The PDK used here is IHP SG13G2 with a modified .lib file: the timing, capacitance and power values were changed, while the .lef, .gds and wire RC files are unchanged. All results below are for the modified .lib, and differ from what the original PDK gives.

<file path="config.mk">
export PLATFORM = ihp-sg13g2
export DESIGN_NAME = debug_trace_buffer
export DESIGN_NICKNAME = d
export VERILOG_FILES = /design/src/rtl/debug_trace_buffer_pkg.sv /design/src/rtl/debug_trace_buffer_ram.sv /design/src/rtl/debug_trace_buffer.sv
export SDC_FILE = /design/constraint.sdc
export NUM_CORES = 1
export LEC_CHECK = 0
export BUFFER_PORTS_ARGS = -buffer_cell sg13g2_buf_2
export CORE_MARGIN = 18
export CORE_UTILIZATION = 40
export CTS_CLUSTER_SIZE = 5
export DETAILED_ROUTE_END_ITERATION = 6
export LIB_FILES = /design/modified/sg13g2_stdcell_typ_1p20V_25C.lib
export SYNTH_ARGS = -nofsm -noshare
export SYNTH_HDL_FRONTEND = slang
export SYNTH_SLANG_ARGS = --single-unit
</file>
<file path="constraint.sdc">
create_clock -name clk -period 2.9 [get_ports clk]
set_input_delay 0.725 -clock clk [delete_from_list [all_inputs] [get_ports clk]]
set_output_delay 0.725 -clock clk [all_outputs]
set_load 0.005 [all_outputs]
</file>
<file path="src/rtl/debug_trace_buffer_pkg.sv">
// debug_trace_pkg: shared FSM state, trace entry layout and word count.
// Entry carries a timestamp only when DEBUG_TRACE_TIMESTAMP_EN is defined.
package debug_trace_pkg;

  typedef enum logic [1:0] {
    ARMED = 2'd0,
    POST  = 2'd1,
    DRAIN = 2'd2,
    DONE  = 2'd3
  } state_e;

`ifdef DEBUG_TRACE_TIMESTAMP_EN
  localparam int unsigned WORDS_PER_ENTRY = 4;

  typedef struct packed {
    logic [31:0] ts;
    logic [31:0] inst;
    logic [31:0] alu_out;
    logic [4:0]  write_reg;
    logic        reg_write;
  } entry_t;
`else
  localparam int unsigned WORDS_PER_ENTRY = 3;

  typedef struct packed {
    logic [31:0] inst;
    logic [31:0] alu_out;
    logic [4:0]  write_reg;
    logic        reg_write;
  } entry_t;
`endif

  function automatic logic [31:0] ctrl_word(entry_t e);
    return {26'b0, e.reg_write, e.write_reg};
  endfunction

endpackage

</file>
<file path="src/rtl/debug_trace_buffer_ram.sv">
// trace_ring_ram: DEPTH x entry_t storage, one sync write port, one async read port.
// Ports: clk, we_i/waddr_i/wdata_i write, raddr_i/rdata_o read.
module trace_ring_ram
  import debug_trace_pkg::*;
#(
  parameter int unsigned DEPTH = 16
) (
  input  logic                     clk,
  input  logic                     we_i,
  input  logic [$clog2(DEPTH)-1:0] waddr_i,
  input  entry_t                   wdata_i,
  input  logic [$clog2(DEPTH)-1:0] raddr_i,
  output entry_t                   rdata_o
);

  entry_t mem_q [DEPTH];

  always_ff @(posedge clk) begin
    if (we_i) mem_q[waddr_i] <= wdata_i;
  end

  // Combinational read: the drained word is valid the same cycle the
  // pointer moves, so the readout stream never bubbles.
  assign rdata_o = mem_q[raddr_i];

endmodule

</file>
<file path="src/rtl/debug_trace_buffer.sv">
// debug_trace_buffer: triggered ring capture of writeback snapshots, word-serial readout.
// Ports: cap_*, trig_*, arm in; rd_valid/rd_data/rd_last/rd_ready out; state_o, count_o. Option: DEBUG_TRACE_TIMESTAMP_EN.
module debug_trace_buffer
  import debug_trace_pkg::*;
#(
  parameter int unsigned DEPTH     = 16,
  parameter int unsigned POST_TRIG = 8
) (
  input  logic                   clk,
  input  logic                   rst_n,
  input  logic                   cap_valid,
  input  logic [31:0]            cap_inst,
  input  logic [31:0]            cap_alu_out,
  input  logic [4:0]             cap_write_reg,
  input  logic                   cap_reg_write,
  input  logic [31:0]            trig_inst,
  input  logic [31:0]            trig_mask,
  input  logic                   arm,
  output logic                   rd_valid,
  output logic [31:0]            rd_data,
  output logic                   rd_last,
  input  logic                   rd_ready,
  output logic [1:0]             state_o,
  output logic [$clog2(DEPTH):0] count_o
);

  localparam int unsigned AW = $clog2(DEPTH);
  localparam int unsigned PW = AW + 1;
  localparam logic [PW-1:0] POST_INIT = PW'(POST_TRIG);
  localparam logic [AW:0] FULL = (AW+1)'(DEPTH);
  localparam logic [1:0] LAST_WORD = 2'(WORDS_PER_ENTRY - 1);

  state_e        state_q, state_d;
  logic [AW-1:0] wptr_q, wptr_d;
  logic [AW-1:0] rptr_q, rptr_d;
  logic [AW:0]   count_q, count_d;
  logic [PW-1:0] post_q, post_d;
  logic [1:0]    word_q, word_d;
  logic          we;
  logic          match;
  entry_t        wentry;
  entry_t        rentry;

`ifdef DEBUG_TRACE_TIMESTAMP_EN
  logic [31:0] ts_q;

  always_ff @(posedge clk or negedge rst_n) begin
    if (!rst_n) ts_q <= '0;
    else        ts_q <= ts_q + 32'd1;
  end
`endif

  assign match = ((cap_inst ^ trig_inst) & trig_mask) == '0;

  always_comb begin
    wentry           = '0;
    wentry.inst      = cap_inst;
    wentry.alu_out   = cap_alu_out;
    wentry.write_reg = cap_write_reg;
    wentry.reg_write = cap_reg_write;
`ifdef DEBUG_TRACE_TIMESTAMP_EN
    wentry.ts        = ts_q;
`endif
  end

  always_comb begin
    state_d = state_q;
    wptr_d  = wptr_q;
    rptr_d  = rptr_q;
    count_d = count_q;
    post_d  = post_q;
    word_d  = word_q;
    we      = 1'b0;
    if (arm) begin
      state_d = ARMED;
      wptr_d  = '0;
      rptr_d  = '0;
      count_d = '0;
      post_d  = '0;
      word_d  = '0;
    end else begin
      case (state_q)
        ARMED, POST: begin
          if (cap_valid) begin
            we     = 1'b1;
            wptr_d = wptr_q + 1'b1;
            if (count_q != FULL) count_d = count_q + 1'b1;
            if (state_q == ARMED) begin
              if (match) begin
                if (POST_TRIG == 0) begin
                  state_d = DRAIN;
                end else begin
                  state_d = POST;
                  post_d  = POST_INIT;
                end
              end
            end else begin
              post_d = post_q - 1'b1;
              if (post_q == PW'(1)) state_d = DRAIN;
            end
            // Oldest entry sits count entries behind the write pointer;
            // a full ring wraps this back onto the write pointer.
            rptr_d = wptr_d - count_d[AW-1:0];
          end
        end
        DRAIN: begin
          if (rd_ready) begin
            if (word_q == LAST_WORD) begin
              word_d  = '0;
              rptr_d  = rptr_q + 1'b1;
              count_d = count_q - 1'b1;
              if (count_q == (AW+1)'(1)) state_d = DONE;
            end else begin
              word_d = word_q + 2'd1;
            end
          end
        end
        default: ;
      endcase
    end
  end

  always_ff @(posedge clk or negedge rst_n) begin
    if (!rst_n) begin
      state_q <= ARMED;
      wptr_q  <= '0;
      rptr_q  <= '0;
      count_q <= '0;
      post_q  <= '0;
      word_q  <= '0;
    end else begin
      state_q <= state_d;
      wptr_q  <= wptr_d;
      rptr_q  <= rptr_d;
      count_q <= count_d;
      post_q  <= post_d;
      word_q  <= word_d;
    end
  end

  trace_ring_ram #(
    .DEPTH(DEPTH)
  ) u_ram (
    .clk    (clk),
    .we_i   (we),
    .waddr_i(wptr_q),
    .wdata_i(wentry),
    .raddr_i(rptr_q),
    .rdata_o(rentry)
  );

  assign rd_valid = (state_q == DRAIN);
  assign rd_last  = rd_valid && (word_q == LAST_WORD)
                    && (count_q == (AW+1)'(1));
  assign state_o  = state_q;
  assign count_o  = count_q;

  always_comb begin
    rd_data = '0;
    if (rd_valid) begin
      case (word_q)
        2'd0:    rd_data = rentry.inst;
        2'd1:    rd_data = rentry.alu_out;
        2'd2:    rd_data = ctrl_word(rentry);
`ifdef DEBUG_TRACE_TIMESTAMP_EN
        2'd3:    rd_data = rentry.ts;
`endif
        default: rd_data = '0;
      endcase
    end
  end

endmodule

</file>
<file path="ihp-sg13g2_excerpts/config.mk">
# Some lines of ihp-sg13g2/config.mk
# The design's config.mk overrides what is set with ?=.
export DONT_USE_CELLS += \
sg13g2_lgcp_1 \
sg13g2_sighold \
sg13g2_slgcp_1 \
sg13g2_dfrbp_2
export IO_PLACER_V ?= Metal2
export IO_PLACER_H ?= Metal3
export MIN_ROUTING_LAYER    ?= Metal2
export MAX_ROUTING_LAYER    ?= Metal5
</file>
<file path="ihp-sg13g2_excerpts/tech.lef">
# Some lines of ihp-sg13g2/lef/sg13g2_tech.lef
LAYER Metal2
  TYPE ROUTING ;
  DIRECTION VERTICAL ;
  PITCH 0.48 ;
  WIDTH 0.20 ;
END Metal2
LAYER Metal3
  TYPE ROUTING ;
  DIRECTION HORIZONTAL ;
  PITCH 0.42 ;
  WIDTH 0.20 ;
END Metal3
LAYER Metal4
  TYPE ROUTING ;
  DIRECTION VERTICAL ;
  PITCH 0.48 ;
  WIDTH 0.20 ;
END Metal4
LAYER Metal5
  TYPE ROUTING ;
  DIRECTION HORIZONTAL ;
  PITCH 0.42 ;
  WIDTH 0.20 ;
END Metal5
# Some lines of ihp-sg13g2/lef/sg13g2_stdcell.lef
SITE CoreSite
  CLASS CORE ;
  SIZE 0.48 BY 3.78 ;
END CoreSite
</file>
<file path="ihp-sg13g2_excerpts/setRC.tcl">
# Some lines of ihp-sg13g2/setRC.tcl
# Resistance in kohm and capacitance in pF, per um of wire. Final timing uses extracted values instead.
set_layer_rc -layer Metal2 -resistance 2.53519E-03 -capacitance 1.69121E-04
set_layer_rc -layer Metal3 -resistance 1.54329E-03 -capacitance 1.82832E-04
set_layer_rc -layer Metal4 -resistance 6.31424E-04 -capacitance 1.66454E-04
set_layer_rc -layer Metal5 -resistance 6.84051E-04 -capacitance 8.57431E-05
set_wire_rc -signal -resistance 2.07259E-03 -capacitance 1.73072E-04
set_wire_rc -clock -resistance 2.48603E-03 -capacitance 1.44812E-04
</file>
<file path="ihp-sg13g2_excerpts/modified/cells.lib">
/* Modified .lib (not the original IHP SG13G2 values) */
/* Excerpt of the modified library that the flow read. Cells: for some kinds of gate, the type with
   the most total area after synthesis of the first run. It also covers part of the worst setup path
   after synthesis of the first run. Some of that path's arcs have their delay table, with only the
   index points near the path's slews and loads. Further tables are examples, with their first few
   index points only. Everything else is left out. */
/* /design/modified/sg13g2_stdcell_typ_1p20V_25C.lib (modified) */
library (sg13g2_stdcell_typ_1p20V_25C) {
  delay_model : table_lookup;
  capacitive_load_unit (1,pf);
  leakage_power_unit : "1pW";
  time_unit : "1ns";
  voltage_unit : "1V";
  nom_voltage : 1.2;
  power_lut_template (POWER_7x7ds1) {
    variable_1 : input_transition_time;
    variable_2 : total_output_net_capacitance;
  }
  lu_table_template (TIMING_DELAY_7x7ds1) {
    variable_1 : input_net_transition;
    variable_2 : total_output_net_capacitance;
  }
  power_lut_template (passive_POWER_7x1ds1) {
    variable_1 : input_transition_time;
  }
  cell (sg13g2_a21oi_1) {
    area : 9.072;
    cell_leakage_power : 44.646;
    pin (Y) {
      direction : "output";
      function : "!((A1*A2)+B1)";
      timing () {
        related_pin : "A2";
        timing_sense : negative_unate;
        timing_type : combinational;
        cell_fall (TIMING_DELAY_7x7ds1) {
          index_1 ("0.0186, 0.0966");
          index_2 ("0.001, 0.0234");
          values ( \
            "0.0411028, 0.129948", \
            "0.0681737, 0.165048" \
          );
        }
      }
    }
    pin (A1) {
      direction : "input";
      capacitance : 0.00440032;
    }
    pin (A2) {
      direction : "input";
      capacitance : 0.00445226;
    }
    pin (B1) {
      direction : "input";
      capacitance : 0.0042023;
    }
  }
  cell (sg13g2_and2_1) {
    area : 9.072;
    cell_leakage_power : 71.5572;
    pin (X) {
      direction : "output";
      function : "(A*B)";
      timing () {
        related_pin : "A";
        timing_sense : positive_unate;
        timing_type : combinational;
        cell_rise (TIMING_DELAY_7x7ds1) {
          index_1 ("0.0186, 0.0966, 0.174");
          index_2 ("0.001, 0.0234");
          values ( \
            "0.0550269, 0.112118", \
            "0.0817444, 0.139643", \
            "0.0992771, 0.157862" \
          );
        }
      }
    }
    pin (A) {
      direction : "input";
      capacitance : 0.00292394;
    }
    pin (B) {
      direction : "input";
      capacitance : 0.00291654;
    }
  }
  cell (sg13g2_buf_4) {
    area : 14.5152;
    cell_leakage_power : 178.798;
    pin (X) {
      direction : "output";
      function : "A";
      timing () {
        related_pin : "A";
        timing_sense : positive_unate;
        timing_type : combinational;
        cell_rise (TIMING_DELAY_7x7ds1) {
          index_1 ("0.0186, 0.0966");
          index_2 ("0.0936, 0.156");
          values ( \
            "0.153796, 0.200019", \
            "0.198822, 0.244804" \
          );
        }
      }
      internal_power () {
        related_pin : "A";
        rise_power (POWER_7x7ds1) {
          index_1 ("0.0186, 0.0966, 0.174");
          index_2 ("0.001, 0.0936, 0.156");
          values ( \
            "0.00968679, 0.0106431, 0.0107193", \
            "0.00954488, 0.0102118, 0.0103766", \
            "0.00969392, 0.0100754, 0.0101779" \
          );
        }
      }
    }
    pin (A) {
      direction : "input";
      capacitance : 0.00540514;
    }
  }
  cell (sg13g2_dfrbpq_1) {
    area : 48.9888;
    cell_leakage_power : 219.522;
    pin (Q) {
      direction : "output";
      function : "IQ";
      timing () {
        related_pin : "CLK";
        timing_sense : non_unate;
        timing_type : rising_edge;
        cell_rise (TIMING_DELAY_7x7ds1) {
          index_1 ("0.0186, 0.0966, 0.174");
          index_2 ("0.001, 0.0234");
          values ( \
            "0.12505, 0.177245", \
            "0.155106, 0.207762", \
            "0.175642, 0.2282" \
          );
        }
      }
    }
    pin (CLK) {
      direction : "input";
      capacitance : 0.00279738;
      internal_power () {
        rise_power (passive_POWER_7x1ds1) {
          index_1 ("0.0186, 0.0966");
          values ( \
            "0.00762229, 0.00735574" \
          );
        }
      }
    }
    pin (D) {
      direction : "input";
      capacitance : 0.00143382;
    }
    pin (RESET_B) {
      direction : "input";
      capacitance : 0.00513753;
    }
    ff (IQ,IQN) {
      clear : "RESET_B'";
      clocked_on : "CLK";
      next_state : "D";
    }
  }
  cell (sg13g2_inv_1) {
    area : 5.4432;
    cell_leakage_power : 35.9118;
    pin (Y) {
      direction : "output";
      function : "!(A)";
      timing () {
        related_pin : "A";
        timing_sense : negative_unate;
        timing_type : combinational;
        cell_rise (TIMING_DELAY_7x7ds1) {
          index_1 ("0.0186, 0.0966, 0.174");
          index_2 ("0.001, 0.0234");
          values ( \
            "0.0146009, 0.0602768", \
            "0.0282817, 0.0904391", \
            "0.0351161, 0.114331" \
          );
        }
      }
    }
    pin (A) {
      direction : "input";
      capacitance : 0.00372769;
    }
  }
  cell (sg13g2_mux2_1) {
    area : 18.144;
    cell_leakage_power : 108.389;
    pin (X) {
      direction : "output";
      function : "(!S*A0)+(S*A1)";
      internal_power () {
        related_pin : "S";
        rise_power (POWER_7x7ds1) {
          index_1 ("0.0186, 0.0966");
          index_2 ("0.001, 0.0234, 0.039");
          values ( \
            "0.00626297, 0.00652559, 0.00654456", \
            "0.00619995, 0.00644924, 0.00648954" \
          );
        }
      }
    }
    pin (A0) {
      direction : "input";
      capacitance : 0.00364252;
    }
    pin (A1) {
      direction : "input";
      capacitance : 0.00377884;
    }
    pin (S) {
      direction : "input";
      capacitance : 0.00661591;
    }
  }
  cell (sg13g2_mux4_1) {
    area : 38.1024;
    pin (X) {
      direction : "output";
      function : "(A0*(!S0*!S1))+(A1*(S0*!S1))+(A2*(!S0*S1))+(A3*(S0*S1))";
      timing () {
        related_pin : "A3";
        timing_sense : positive_unate;
        timing_type : combinational;
        cell_fall (TIMING_DELAY_7x7ds1) {
          index_1 ("0.0186, 0.0966, 0.174");
          index_2 ("0.001, 0.0234");
          values ( \
            "0.212841, 0.313213", \
            "0.250763, 0.35096", \
            "0.281661, 0.382535" \
          );
        }
      }
    }
    pin (A0) {
      direction : "input";
      capacitance : 0.00364494;
    }
    pin (A1) {
      direction : "input";
      capacitance : 0.00361526;
    }
    pin (A2) {
      direction : "input";
      capacitance : 0.00364318;
    }
    pin (A3) {
      direction : "input";
      capacitance : 0.00372408;
    }
    pin (S0) {
      direction : "input";
      capacitance : 0.0108059;
    }
    pin (S1) {
      direction : "input";
      capacitance : 0.00657365;
    }
  }
  cell (sg13g2_nand2b_1) {
    area : 9.072;
    cell_leakage_power : 97.7497;
    pin (Y) {
      direction : "output";
      function : "!(!A_N*B)";
      timing () {
        related_pin : "B";
        timing_sense : negative_unate;
        timing_type : combinational;
        cell_rise (TIMING_DELAY_7x7ds1) {
          index_1 ("0.0186, 0.0966");
          index_2 ("0.001, 0.0234");
          values ( \
            "0.0177866, 0.0615313", \
            "0.0355907, 0.091003" \
          );
        }
      }
    }
    pin (A_N) {
      direction : "input";
      capacitance : 0.00271304;
    }
    pin (B) {
      direction : "input";
      capacitance : 0.0036607;
    }
  }
  cell (sg13g2_nor2_1) {
    area : 7.2576;
    cell_leakage_power : 59.7049;
    pin (Y) {
      direction : "output";
      function : "!(A+B)";
      timing () {
        related_pin : "A";
        timing_sense : negative_unate;
        timing_type : combinational;
        cell_rise (TIMING_DELAY_7x7ds1) {
          index_1 ("0.0186, 0.0966");
          index_2 ("0.001, 0.0234");
          values ( \
            "0.0327194, 0.134875", \
            "0.0511763, 0.159151" \
          );
        }
      }
    }
    pin (A) {
      direction : "input";
      capacitance : 0.00304068;
    }
    pin (B) {
      direction : "input";
      capacitance : 0.00291906;
    }
  }
  cell (sg13g2_o21ai_1) {
    area : 9.072;
    cell_leakage_power : 96.2464;
    pin (Y) {
      direction : "output";
      function : "!((A1+A2)*B1)";
      timing () {
        related_pin : "A1";
        timing_sense : negative_unate;
        timing_type : combinational;
        cell_rise (TIMING_DELAY_7x7ds1) {
          index_1 ("0.0186, 0.0966, 0.174");
          index_2 ("0.001, 0.0234");
          values ( \
            "0.051468, 0.172193", \
            "0.0734182, 0.197145", \
            "0.0876907, 0.218499" \
          );
        }
      }
    }
    pin (A1) {
      direction : "input";
      capacitance : 0.00441673;
    }
    pin (A2) {
      direction : "input";
      capacitance : 0.00437619;
    }
    pin (B1) {
      direction : "input";
      capacitance : 0.00420462;
    }
  }
  cell (sg13g2_or2_1) {
    area : 9.072;
    cell_leakage_power : 43.6601;
    pin (X) {
      direction : "output";
      function : "(A+B)";
      timing () {
        related_pin : "A";
        timing_sense : positive_unate;
        timing_type : combinational;
        cell_rise (TIMING_DELAY_7x7ds1) {
          index_1 ("0.0186, 0.0966, 0.174");
          index_2 ("0.001, 0.0234");
          values ( \
            "0.057494, 0.124788", \
            "0.095401, 0.163229", \
            "0.119847, 0.188561" \
          );
        }
      }
    }
    pin (A) {
      direction : "input";
      capacitance : 0.00269094;
    }
    pin (B) {
      direction : "input";
      capacitance : 0.00250386;
    }
  }
  cell (sg13g2_tiehi) {
    area : 7.2576;
    cell_leakage_power : 30.775;
    pin (L_HI) {
      direction : "output";
      function : "1";
    }
  }
  cell (sg13g2_xor2_1) {
    area : 14.5152;
    cell_leakage_power : 72.0786;
    pin (X) {
      direction : "output";
      function : "(A^B)";
      timing () {
        related_pin : "A";
        timing_sense : non_unate;
        timing_type : combinational;
        cell_rise (TIMING_DELAY_7x7ds1) {
          index_1 ("0.0186, 0.0966, 0.174");
          index_2 ("0.001, 0.0234, 0.039");
          values ( \
            "0.0434574, 0.141094, 0.207964", \
            "0.0646313, 0.165588, 0.232676", \
            "0.077589, 0.186206, 0.253856" \
          );
        }
      }
    }
    pin (A) {
      direction : "input";
      capacitance : 0.00608999;
    }
    pin (B) {
      direction : "input";
      capacitance : 0.00544375;
    }
  }
}
</file>
The following results are with the modified .lib, not the original.
* Use of the excerpt's cells after synthesis of the first run
Cells by type:
- dfrbpq_1 | count 1142, area of all instances 55945.2 µm²
- mux2_1 | count 1130, area of all instances 20502.7 µm²
- mux4_1 | count 333, area of all instances 12688.1 µm²
- buf_4 | count 115, area of all instances 1669.2 µm²
- xor2_1 | count 38, area of all instances 551.6 µm²
- a21oi_1 | count 54, area of all instances 489.9 µm²
- nand2b_1 | count 39, area of all instances 353.8 µm²
- nor2_1 | count 46, area of all instances 333.8 µm²
- o21ai_1 | count 25, area of all instances 226.8 µm²
- inv_1 | count 13, area of all instances 70.8 µm²
- and2_1 | count 7, area of all instances 63.5 µm²
- or2_1 | count 1, area of all instances 9.1 µm²
- tiehi | count 1, area of all instances 7.3 µm²
- types not in the excerpt (23) | count 454, area of all instances 5935.3 µm²
- all cells | count 3398, area of all instances 98847.1 µm²

* Slew, load and delay along the worst setup path after synthesis of the first run
Ideal clock, no wire load.
Start of the path: path kind register to output, launch clock arrival 0.0000 ns
Arc by arc:
- dfrbpq_1 | pins CLK to Q, edge in and out rise to rise, slew at the input 0.0000 ns, fanout 1, output load 0.0127 pF, arc delay 0.1451 ns
- buf_8 | pins A to X, edge in and out rise to rise, slew at the input 0.0497 ns, fanout 6, output load 0.0692 pF, arc delay 0.1027 ns
- buf_8 | pins A to X, edge in and out rise to rise, slew at the input 0.0508 ns, fanout 8, output load 0.0805 pF, arc delay 0.1079 ns
- buf_4 | pins A to X, edge in and out rise to rise, slew at the input 0.0565 ns, fanout 10, output load 0.1288 pF, arc delay 0.2017 ns
- mux4_1 | pins S0 to X, edge in and out rise to fall, slew at the input 0.1493 ns, fanout 1, output load 0.0037 pF, arc delay 0.3240 ns
- mux4_1 | pins A3 to X, edge in and out fall to fall, slew at the input 0.0518 ns, fanout 1, output load 0.0035 pF, arc delay 0.2403 ns
- nand2b_1 | pins B to Y, edge in and out fall to rise, slew at the input 0.0550 ns, fanout 1, output load 0.0045 pF, arc delay 0.0338 ns
- a21oi_1 | pins A2 to Y, edge in and out rise to fall, slew at the input 0.0271 ns, fanout 1, output load 0.0050 pF, arc delay 0.0601 ns
At the end point: arrival 1.2156 ns, data required time 2.1750 ns, path slack 0.9594 ns

The following results are with the modified .lib, not the original.
==> out/qor.csv, run 1 <==
stage,metric,value,unit
finish,final_nets,5333,
synth,postSynthCellCount,3398,
routing,drc,0,
die,taps,0,
critical_path,crit_family,multiplexers,
placement,io_buffer_count,179,
finish,antenna_cells,0,
finish,drive_gt1_frac,0.1517,
synth,yosysUniqueCellTypes,36,
die,fp.dieW,533.1,um
synth,yosys_warnings,1,
routing,drt_iter0_drc,1281,
flow_run,cap_violations,0,
critical_path,crit_path_max_incr_delay,0.39,ns
finish,mostFrequentLayoutCell,dfrbpq_1,
clocking,clkSinkCount,1142,
critical_path,cp_data_required_time,2.17,ns
die,die_h,533.1,um
placement,hpwl,146.2,mm
outcome,outcome,"finished, violations left",
critical_path,critPathBufInv,2,
sta,final_max_slew_viol_count,0,
clocking,clk_latency,0.51,ns
synth,syn_avg_cell_area,29.09,um2
outcome,violations,max-fanout violations,
critical_path,crit_type,flip-flop to primary output,
synth,synth-seq-cells,1142,
power_and_ir_drop,powerDensity,330.8,nW/um2
routing,metal2Wirelength,103.3,mm
clocking,cts_tree,done,
critical_path,cp-end-kind,primary output,
routing,route.metal4.wl,1.582,mm
finish,layout_common_cells,"dfrbpq_1 (1140), mux2_1 (1130), tiehi (1120)",
global_routing,grt_overflow,0,
sta,tightest_slew,0.6291,ns
finish,fillers,12583,
die,coreArea,246000,um2
synth,yosysSeqAreaShare,0.5660,
critical_path,cpMaxStageDelayCell,mux4_1,
clocking,cts_hold_buffers,0,
clocking,cts_buffers,310,
die,num_io_pins,180,
routing,wl,198.4,mm
critical_path,path_cells,buf_1 -> mux4_1 -> mux4_1 -> a221oi_1 -> nor2_1 -> buf_2,
global_routing,grt_pass1_vias,34834,
clocking,root_buffer,buf_16,
die,start_util,0.4018,
critical_path,cp_max_fo,6,
synth,syn_area,98850,um2
power_and_ir_drop,p_total,41240,uW
critical_path,worstPathArrival,2.15,ns
finish,area_delta_synth_final,26.13,%
sta,rsz0062_at_grt,yes,
min_path,hold_class,flip-flop to flip-flop,
routing,first_pass_iters,4,
sta,fmax,348.3,MHz
global_routing,grt_max_degree,17,
routing,metal3WireLength,93.47,mm
critical_path,critPathMostFrequentCell,mux4_1,
critical_path,cp-start-kind,flip-flop,
sta,fin_worst_skew,0.009243,ns
sta,min_period,2.871,ns
clocking,cts_buffer_depth,4,
placement,gp_congestion,0.5165,
sta,setup_viol,0,
sta,drv_fanout,1,
clocking,clkSlewWorstSetupHoldPaths,0.02,ns
power_and_ir_drop,power.leakage,4.501,uW
routing,postRouteAntennaNets,0,
global_routing,grt.total_usage,0.08810,
sta,finalSetupTns,0,ns
global_routing,antenna_found_initial,1,
synth,synth_top_flop_cell,dfrbpq_1,
routing,maxUsedRoutingLayer,Metal5,
routing,wl_per_cell,38.00,um
power_and_ir_drop,vdd_drop_max,0.006857,V
sta,final.period_utilization,0.9901,
routing,dr_total_vias,31178,
clocking,htreeDepth,6,
die,num_rows,131,
sta,hold_viol_final,0,
routing,routed_via_density,5.973,
global_routing,grt_pass1_wl,288.3,mm
sta,maxSlewHeadroom,0.7491,
die,die_area,284200,um2
## tightest hold or removal path, delay by kind of cell (launching register included)
kind | cells | cell delay (ns)
DFF | 1 | 0.14
and+or+nand+nor | 1 | 0.06
AOI/OAI and AO/OA | 1 | 0.04
## power breakdown
part           switching (uW)  internal [uW]
clock network            7660           9100
logic                    3670           3690
registers                 747          16400
## routing by layer
| layer | GRT usage | vias to the layer above |
|---|---|---|
| Metal1 | - | 16352 |
| Metal2 | 0.2035 | 14596 |
| Metal3 | 0.1528 | 228 |
| Metal4 | 0.0004470 | 2 |
| Metal5 | 0 | - |
## cells by family (layout without fill, tap and decap cells)
group / Yosys count / after routing / share of synthesized area
other: 1 / 1120 / 0.00007342
DFF: 1142 / 1142 / 0.5660
xor gates and xnor gates: 52 / 52 / 0.007636
AOI/OAI and AO/OA: 129 / 129 / 0.01309
buffers and inverters: 404 / 1107 / 0.05922
and+or+nand+nor: 207 / 207 / 0.01823
muxes: 1463 / 1463 / 0.3358
## Yosys cell counts, types with 2 or more instances
cell type,number,area (um2)
nor2b_2,2,25.40
mux2_1,1130,20500
buf_8,55,1297
nand3b_1,4,50.80
and2_1,7,63.50
buf_1,133,965.3
nor4_1,2,21.77
a22oi_1,38,412.2
mux4_1,333,12690
nand4_1,5,54.43
buf_2,59,535.2
o21ai_1,25,226.8
a221oi_1,7,101.6
buf_16,29,1315
xnor2_1,14,203.2
nor2b_1,15,136.1
nand2b_1,39,353.8
nor3_2,4,65.32
xor2_1,38,551.6
nor2_2,3,32.66
nor2_1,46,333.8
nand3_1,13,117.9
dfrbpq_1,1142,55950
buf_4,115,1669
a21o_1,5,63.50
a21oi_1,54,489.9
nor3_1,13,117.9
nand2_1,48,348.4
inv_1,13,70.76
## layout make-up
class                           instances  area, um2  share of cell area
Multi-Input combinational cell       1851      37190              0.2983
Tie cell                             1120       8129             0.06520
Timing Repair Buffer                  756       8045             0.06453
Sequential cell                      1142      55950              0.4488
Clock inverter                          1      7.258          0.00005821
Clock buffer                          337      15290              0.1226
Inverter                               13      70.76           0.0005676
## path summary, 6_finish.rpt
path                       startpoint                   to  slack (ns)  depth (start not counted)
max                         rptr_q[1]           rd_data[1]        0.03                          6
min                         post_q[4]            post_q[4]        0.27                          2
max reg2reg                state_o[1]  u_ram.mem_q[12][21]        1.10                          7
min reg2reg                 post_q[4]            post_q[4]        0.27                          2
max in group asynchronous       rst_n            post_q[2]        2.01                          3
min in group asynchronous       rst_n           count_o[3]        0.38                          1
## metrics by stage
stage / instance area (um2) / instances / setup slack [ns] / hold slack, ns / utilization
floorplan: 107000 / 4517 / 0.9594 / 0.2334 / -
global placement: 107800 / 4865 / 0.1474 / 0.2479 / 0.4381
detailed placement: 107800 / 4865 / 0.1653 / 0.2579 / 0.4381
CTS: 123900 / 5208 / -0.08606 / 0.2588 / 0.5036
global route: 124700 / 5220 / -0.1540 / 0.2600 / 0.5068
finish: 124700 / 5220 / 0.02869 / 0.2666 / 0.5068
## flip-flops by register name, indices dropped and copies added, names as in the netlist
| name | cells |
|---|---|
| count_o | 5 |
| state_o | 2 |
| rptr_q | 4 |
| wptr_q | 4 |
| word_q | 2 |
| post_q | 5 |
| u_ram.mem_q | 1120 |
## what timing repair did
action                                 CTS  global route
endpoints found under the hold margin    0             0
setup endpoints to repair               32            32
resized for setup                      124            81
setup buffers                            5            12
pin swaps                                3             4
(Power assumes the default switching activity.)
==> run 2: changes to the inputs <==
--- a/config.mk
+++ b/config.mk
@@ -11,6 +11,8 @@
 export CTS_CLUSTER_SIZE = 5
 export DETAILED_ROUTE_END_ITERATION = 6
 export LIB_FILES = /design/modified/sg13g2_stdcell_typ_1p20V_25C.lib
+export SLEW_MARGIN = 20
 export SYNTH_ARGS = -nofsm -noshare
 export SYNTH_HDL_FRONTEND = slang
+export SYNTH_HIERARCHICAL = 1
 export SYNTH_SLANG_ARGS = --single-unit
The following results are with the modified .lib, not the original.
==> run 2 against run 1 <==
Effect of this change: the flow still finishes with violations (max-fanout violations); routed wire length grew 4.6%; critical path depth grew 4; fmax grew 3.0%; largest power group unchanged; critical endpoint unchanged; critical path type unchanged; synthesized cell count grew 2.6%; worst setup slack gained 0.085 ns; count of clock-buffer cells in the layout is the same; flip-flop and latch count is the same; clock skew grew 0.035 ns; core utilization shrank 0.39 points; largest cell class unchanged; sequential power is essentially flat.
==> out/qor.csv, run 2 <==
stage,metric,value,unit,change
outcome,outcome,"finished, violations left",,
outcome,violations,max-fanout violations,,
power_and_ir_drop,clock_power_share,0.404,,-0.002
synth,postSynthCellCount,3485,,+2.6%
power_and_ir_drop,powerDensity,335.0,nW/um2,+1.3%
clocking,clkSinkCount,1142,,unchanged
clocking,cts_buffers,310,,unchanged
synth,netlist_top_cells_count,"dfrbpq_1 (1142), mux2_1 (1131), mux4_1 (280)",,
sta,setup_viol,0,,unchanged
global_routing,grt_overflow,0,,unchanged
sta,maxSlewHeadroom,0.7842,,+0.03505
die,start_util,0.4039,,+0.002098
synth,yosysSeqAreaShare,0.5604,,-0.005620
routing,routed_via_density,6.053,,+1.3%
routing,wl_per_cell,39.08,um,+2.9%
power_and_ir_drop,p_int,29000,uW,-0.56%
finish,antenna_cells,0,,unchanged
flow_run,cap_violations,0,,unchanged
global_routing,grt_pass1_vias,35686,,+2.4%
clocking,htreeDepth,6,,unchanged
die,num_io_pins,180,,unchanged
synth,syn_avg_cell_area,28.65,um2,-1.5%
synth,synth_top_flop_cell,dfrbpq_1,,
clocking,root_buffer,buf_16,,
critical_path,crit_type,flip-flop to primary output,,
routing,first_pass_iters,4,,unchanged
routing,wl,207.6,mm,+4.6%
sta,timing.hold.ws,0.2596,ns,-0.006969 ns
global_routing,grt_pass1_wl,300.3,mm,+4.1%
critical_path,cp-end-kind,primary output,,
power_and_ir_drop,seqPwrFrac,0.408,,-0.007
finish,final_util,0.5029,,-0.003941
clocking,clk_latency,0.53,ns,+0.02 ns
min_path,hold_class,flip-flop to flip-flop,,
sta,final_max_slew_viol_count,0,,unchanged
sta,final.period_utilization,0.9609,,-0.02923
global_routing,antenna_found_initial,1,,unchanged
die,die_area,286900,um2,+0.94%
finish,finalNonFillerCells,5311,,+1.7%
finish,area_delta_synth_final,24.50,%,
synth,synth_most_common_cell,dfrbpq_1,,
finish,mostFrequentLayoutCell,dfrbpq_1,,
die,die_h,535.6,um,+0.47%
power_and_ir_drop,combPwrFrac,0.188,,+0.009
routing,postRouteAntennaNets,0,,unchanged
synth,syn_area,99840,um2,+1.0%
placement,hpwl,152.8,mm,+4.5%
die,taps,0,,unchanged
finish,top_register,u_ram/mem_q,,
finish,drive_gt1_frac,0.1595,,+0.007756
sta,min_period,2.787,ns,-0.08478 ns
sta,fmax,358.9,MHz,+3.0%
sta,hold_viol_final,0,,unchanged
synth,yosys_warnings,4,,+3
finish,layout_common_cells,"dfrbpq_1 (1140), mux2_1 (1128), tiehi (1120)",,
clocking,cts_tree,done,,
synth,synth_area_leaders,"dfrbpq_1 (56%), mux2_1 (21%), mux4_1 (11%), buf_16 (3.5%), buf_8 (1.9%)",,
global_routing,grt_max_degree,17,,unchanged
global_routing,grt.total_usage,0.09192,,+0.003820
die,fp.dieW,535.6,um,+0.47%
placement,gp_congestion,0.4942,,-4.3%
power_and_ir_drop,p_sw,12640,uW,+4.7%
routing,drt_iter0_drc,1294,,+1.0%
power_and_ir_drop,switching_share,0.3035,,+0.01071
synth,synth-seq-cells,1142,,unchanged
critical_path,cp_max_fo,6,,unchanged
finish,largest_register_ffs,1120,,unchanged
placement,io_buffer_count,179,,unchanged
routing,route.metal4.wl,2.510,mm,+59%
power_and_ir_drop,power.leakage,4.556,uW,+1.2%
sta,drv_fanout,1,,unchanged
routing,metal2Wirelength,103.7,mm,+0.38%
die,coreArea,247200,um2,+0.48%
routing,drc,0,,unchanged
power_and_ir_drop,p_total,41640,uW,+0.97%
sta,fin_worst_skew,0.04462,ns,+0.03538 ns
sta,tightest_slew,0.5412,ns,-0.08789 ns
synth,yosysTopAreaCell,dfrbpq_1,,
placement,dpl.cell_count,4964,,+2.0%
clocking,cts_buffer_depth,4,,unchanged
critical_path,worstPathArrival,2.06,ns,-0.09 ns
critical_path,cp-start-kind,flip-flop,,
clocking,clkSlewWorstSetupHoldPaths,0.02,ns,about the same
critical_path,cp_data_required_time,2.17,ns,about the same
routing,metal3WireLength,101.3,mm,+8.4%
synth,yosysUniqueCellTypes,37,,+2.8%
power_and_ir_drop,vdd_drop_max,0.007069,V,+3.1%
sta,rsz0062_at_grt,yes,,
routing,dr_total_vias,32149,,+3.1%
clocking,cts_hold_buffers,0,,unchanged
die,num_rows,131,,unchanged
finish,fillers,12658,,+0.60%
finish,final_nets,5424,,+1.7%
synth,synth_top_area_share,0.5604,,-0.005620
-- run 2: cell types whose count changed after synthesis, moves of 33 or more --
cell and delta:
buf_1 +50, a22oi_1 +127, mux4_1 -53, buf_4 -92, buf_2 -33, nand2_1 +37
buf_16 +49
-- run 2: power by group through the flow --
stage / logic (uW) / registers, uW / clock network (uW)
after CTS: 7670 / 17000 / 16900
after global routing: 8340 / 17100 / 17600
after global placement: 7360 / 17100 / 0
final: 7830 / 17000 / 16800
after detailed placement: 7390 / 17100 / 0
after floorplan: 5490 / 16900 / 0
-- run 2: worst paths after layout --
check                           cells past startpoint        from                 end  slack [ns]
min in group asynchronous                           1       rst_n           post_q[1]        0.44
worst max register to register                      8  state_o[1]  u_ram/mem_q[9][65]        0.86
worst min-delay path                                2   post_q[2]           post_q[2]        0.26
worst min register to register                      2   post_q[2]           post_q[2]        0.26
max in group asynchronous                           3       rst_n           rptr_q[2]        1.80
worst max-delay path                               10   rptr_q[2]          rd_data[1]        0.11
-- run 2: metrics by stage --
stage               worst slack (ns)  setup TNS, ns  cell area, um2
floorplan                     0.9089              0          108000
global placement              0.2543              0          107600
detailed placement            0.2646              0          107600
CTS                         -0.04456        -0.1021          123700
global route                 -0.1792         -4.141          124300
finish                        0.1135              0          124300
-- run 2: layout make-up --
class                      count  area, um2  area share
clock buffer                 337      15290      0.1230
clock inverter                 1      7.258  0.00005839
inverter                      11      63.50   0.0005109
multi-input combinational   1939      36670      0.2950
sequential                  1142      55950      0.4501
tie                         1120       8129     0.06539
timing repair buffer         761       8197     0.06595
-- run 2: cell families (layout without fill, tap and decap cells) --
family / after synthesis / in the layout / share of synthesized area
compound gates: 235 / 235 / 0.02464
flops: 1142 / 1142 / 0.5604
xor+xnor: 46 / 46 / 0.006688
other cells: 1 / 1120 / 0.00007269
mux: 1412 / 1412 / 0.3126
simple gates: 246 / 246 / 0.02121
buf+inv: 403 / 1110 / 0.07444
-- run 2: per-layer routing --
metal   part of all wire  global-route usage  vias to the layer above
Metal5           0.00010                   0                        -
Metal4             0.012           0.0007308                        3
Metal3              0.49              0.1640                      311
Metal2              0.50              0.2063                    15170
Metal1                 -                   -                    16665
-- run 2: worst max-delay path, stage by stage (launching register included) --
cell      delay (ns)
dfrbpq_2        0.17
buf_8           0.12
buf_4           0.15
buf_4           0.15
mux4_1          0.30
a22oi_1         0.11
nand2_1         0.07
mux2_1          0.20
a22oi_1         0.11
nor2_1          0.06
buf_2           0.09
-- run 2: timing repair --
item | CTS | global route
pin swaps | 3 | 24
resized for setup | 147 | 78
setup endpoints to repair | 32 | 33
setup buffers | 3 | 6
==> run 3: changes to the inputs <==
--- a/config.mk
+++ b/config.mk
@@ -5,9 +5,9 @@
 export SDC_FILE = /design/constraint.sdc
 export NUM_CORES = 1
 export LEC_CHECK = 0
-export BUFFER_PORTS_ARGS = -buffer_cell sg13g2_buf_2
+export BUFFER_PORTS_ARGS = -buffer_cell sg13g2_buf_4
 export CORE_MARGIN = 18
-export CORE_UTILIZATION = 40
+export CORE_UTILIZATION = 32
 export CTS_CLUSTER_SIZE = 5
 export DETAILED_ROUTE_END_ITERATION = 6
 export LIB_FILES = /design/modified/sg13g2_stdcell_typ_1p20V_25C.lib
==> constraint.sdc (replaced) <==
create_clock -name clk -period 3.5 [get_ports clk]
set_input_delay 0.875 -clock clk [delete_from_list [all_inputs] [get_ports clk]]
set_output_delay 0.875 -clock clk [all_outputs]
set_load 0.005 [all_outputs]
The following results are with the modified .lib, not the original.
==> run 3 against run 2 <==
Effect of this change: the flow still finishes with violations (max-fanout violations); cell count decreased by 0.41%; count of clock-buffer cells in the layout unchanged; core utilization is 11 points lower; flip-flop and latch count did not move; clock power shrank 17%; die area rose by 23%; worst hold slack improved by 0.0075 ns; critical endpoint is now rd_data[23].
==> out/qor.csv, run 3 (same netlist as run 2, synthesis figures left out) <==
stage,metric,value,unit,change
outcome,outcome,"finished, violations left",,
outcome,violations,max-fanout violations,,
sta,hold_viol_final,0,,unchanged
finish,mostFrequentLayoutCell,dfrbpq_1,,
routing,wl,208.6,mm,+0.47%
sta,final_max_slew_viol_count,0,,unchanged
clocking,cts_tree,done,,
power_and_ir_drop,powerDensity,277.3,nW/um2,-17%
finish,area_delta_synth_final,23.51,%,
critical_path,path_cells,buf_16 -> buf_1 -> buf_4 -> mux4_1 -> a22oi_1 -> nand2_1 -> a21oi_1 -> nor2_1 -> buf_4,,
routing,routed_via_density,6.046,,-0.12%
sta,final.period_utilization,0.9466,,
clocking,clkSlewWorstSetupHoldPaths,0.02,ns,about the same
clocking,htreeDepth,6,,unchanged
die,die_h,594.6,um,+11%
critical_path,critPathLaunch,rptr_q[2],,
placement,hpwl,154.9,mm,+1.4%
global_routing,grt_pass1_wl,300.0,mm,about the same
sta,min_period,3.313,ns,
clocking,clkSinkCount,1142,,unchanged
power_and_ir_drop,combPwrFrac,0.180,,-0.008
clocking,cts_hold_buffers,0,,unchanged
power_and_ir_drop,p_sw,10360,uW,-18%
global_routing,grt.total_usage,0.07477,,-0.01715
placement,gp_congestion,0.4601,,-6.9%
die,die_area,353500,um2,+23%
routing,metal3WireLength,100.2,mm,-1.1%
die,taps,0,,unchanged
sta,tightest_slew,0.5263,ns,-0.01494 ns
sta,setup_viol,0,,unchanged
finish,drive_gt1_frac,0.1375,,-0.02195
routing,dr_total_vias,31978,,-0.53%
routing,maxUsedRoutingLayer,Metal5,,
power_and_ir_drop,vdd_drop_max,0.005262,V,-26%
power_and_ir_drop,switching_share,0.3030,,-0.0004238
critical_path,crit_path_max_incr_delay,0.34,ns,+0.04 ns
global_routing,grt_overflow,0,,unchanged
die,num_rows,147,,+12%
critical_path,critPathBufInv,4,,unchanged
clocking,cts_buffer_depth,4,,unchanged
finish,top_register,u_ram/mem_q,,
finish,final_util,0.3976,,-0.1053
clocking,clk_latency,0.53,ns,about the same
routing,wl_per_cell,39.43,um,+0.89%
die,coreArea,310200,um2,+25%
clocking,cts_buffers,310,,unchanged
sta,fin_worst_skew,0.02532,ns,-0.01930 ns
power_and_ir_drop,seqPwrFrac,0.412,,+0.004
placement,io_buffer_count,179,,unchanged
power_and_ir_drop,clock_power_share,0.407,,+0.003
die,fp.dieW,594.6,um,+11%
critical_path,cp_data_required_time,2.62,ns,+0.45 ns
finish,final_nets,5399,,-0.46%
sta,maxSlewHeadroom,0.7901,,+0.005958
routing,drt_iter0_drc,1206,,-6.8%
min_path,hp-start,post_q[2],,
global_routing,antenna_found_initial,2,,+1
critical_path,cp-end-kind,primary output,,
routing,first_pass_iters,4,,unchanged
finish,layout_common_cells,"dfrbpq_1 (1140), mux2_1 (1130), tiehi (1120)",,
critical_path,cp-start-kind,flip-flop,,
finish,largest_register_ffs,1120,,unchanged
sta,fmax,301.8,MHz,
critical_path,cp_max_fo,8,,+2
routing,metal2Wirelength,105.6,mm,+1.9%
clocking,postCtsSetupRepairBufs,0,,-3
critical_path,crit_family,buffers and inverters,,
routing,drc,0,,unchanged
power_and_ir_drop,p_int,23820,uW,-18%
die,start_util,0.3219,,-0.08203
flow_run,cap_violations,0,,unchanged
critical_path,cpMaxStageDelayCell,mux4_1,,
critical_path,crit_type,flip-flop to primary output,,
sta,rsz0062_at_grt,no,,
power_and_ir_drop,power.leakage,6.645,uW,+46%
sta,finalSetupTns,0,ns,unchanged
routing,postRouteAntennaNets,0,,unchanged
sta,drv_fanout,1,,unchanged
global_routing,grt_max_degree,17,,unchanged
global_routing,grt_pass1_vias,35548,,-0.39%
clocking,root_buffer,buf_16,,
critical_path,worstPathArrival,2.44,ns,+0.38 ns
min_path,hold_class,flip-flop to flip-flop,,
routing,route.metal4.wl,2.674,mm,+6.5%
critical_path,critPathMostFrequentCell,buf_4,,
die,num_io_pins,180,,unchanged
critical_path,worstReg2RegStart,state_o[1],,
-- run 3: changes by cell type in the layout (fill, tap and decap cells not counted), sizes merged --
cell	delta
antennanp	+3
buf	-25
-- run 3: worst paths after layout --
check,slack [ns],to,cells past startpoint
max,0.19,rd_data[23],9
min,0.27,post_q[2],2
max reg2reg,1.20,u_ram/mem_q[11][32],8
min reg2reg,0.27,post_q[2],2
max in group asynchronous,2.36,rptr_q[1],3
min in group asynchronous,0.55,count_o[0],1
-- run 3: power by group through the flow --
stage,clock [uW],combinational [uW],sequential (uW)
after floorplan,0,4550,14000
after global placement,0,6130,14200
after detailed placement,0,6160,14200
after CTS,14000,6200,14100
after global routing,14500,6610,14200
final,13900,6170,14100
-- run 3: final cells by class --
type	instances	area [um2]
fillers	17726	186900
repair buffers	736	7388
clock buffers	337	15290
clock inverters	1	7.258
multi-input cells	1939	36480
diodes	3	16.33
tie cells	1120	8129
inverters	11	61.69
flip-flops and latches	1142	55950
-- run 3: worst reg2reg max path: stages, from the launching register on --
cell and delay, ns:
dfrbpq_1 0.21, inv_1 0.07, nand2_1 0.10, nor2_1 0.31
nand3_1 0.26, nor2_2 0.34, buf_2 0.31, buf_1 0.31
mux2_1 0.28
-- run 3: timing repair --
| action | 4_1_cts | 5_1_grt |
|---|---|---|
| hold endpoints to repair | 0 | 0 |
| gates cloned | 0 | 0 |
| gates resized for setup | 15 | 18 |
| setup endpoints to repair | 31 | 17 |
| pin swaps | 0 | 0 |
-- run 3: metal layers --
layer / track usage / vias up
Metal2: 0.1696 / 15059
Metal1: - / 16581
Metal3: 0.1319 / 332
Metal5: 0 / -
Metal4: 0.0005682 / 6
-- run 3: stage by stage --
step	cells	area, um2	hold WS [ns]	total power (uW)	worst slack [ns]
final	5289	123300	0.2671	34190	0.1868
after global routing	5286	123300	0.2953	35350	0.007527
after CTS	5286	123200	0.2655	34260	0.0004208
after detailed placement	4948	107900	0.2602	20340	0.4819
after global placement	4948	107900	0.2470	20290	0.4840
after floorplan	4604	108000	0.2322	18520	1.359
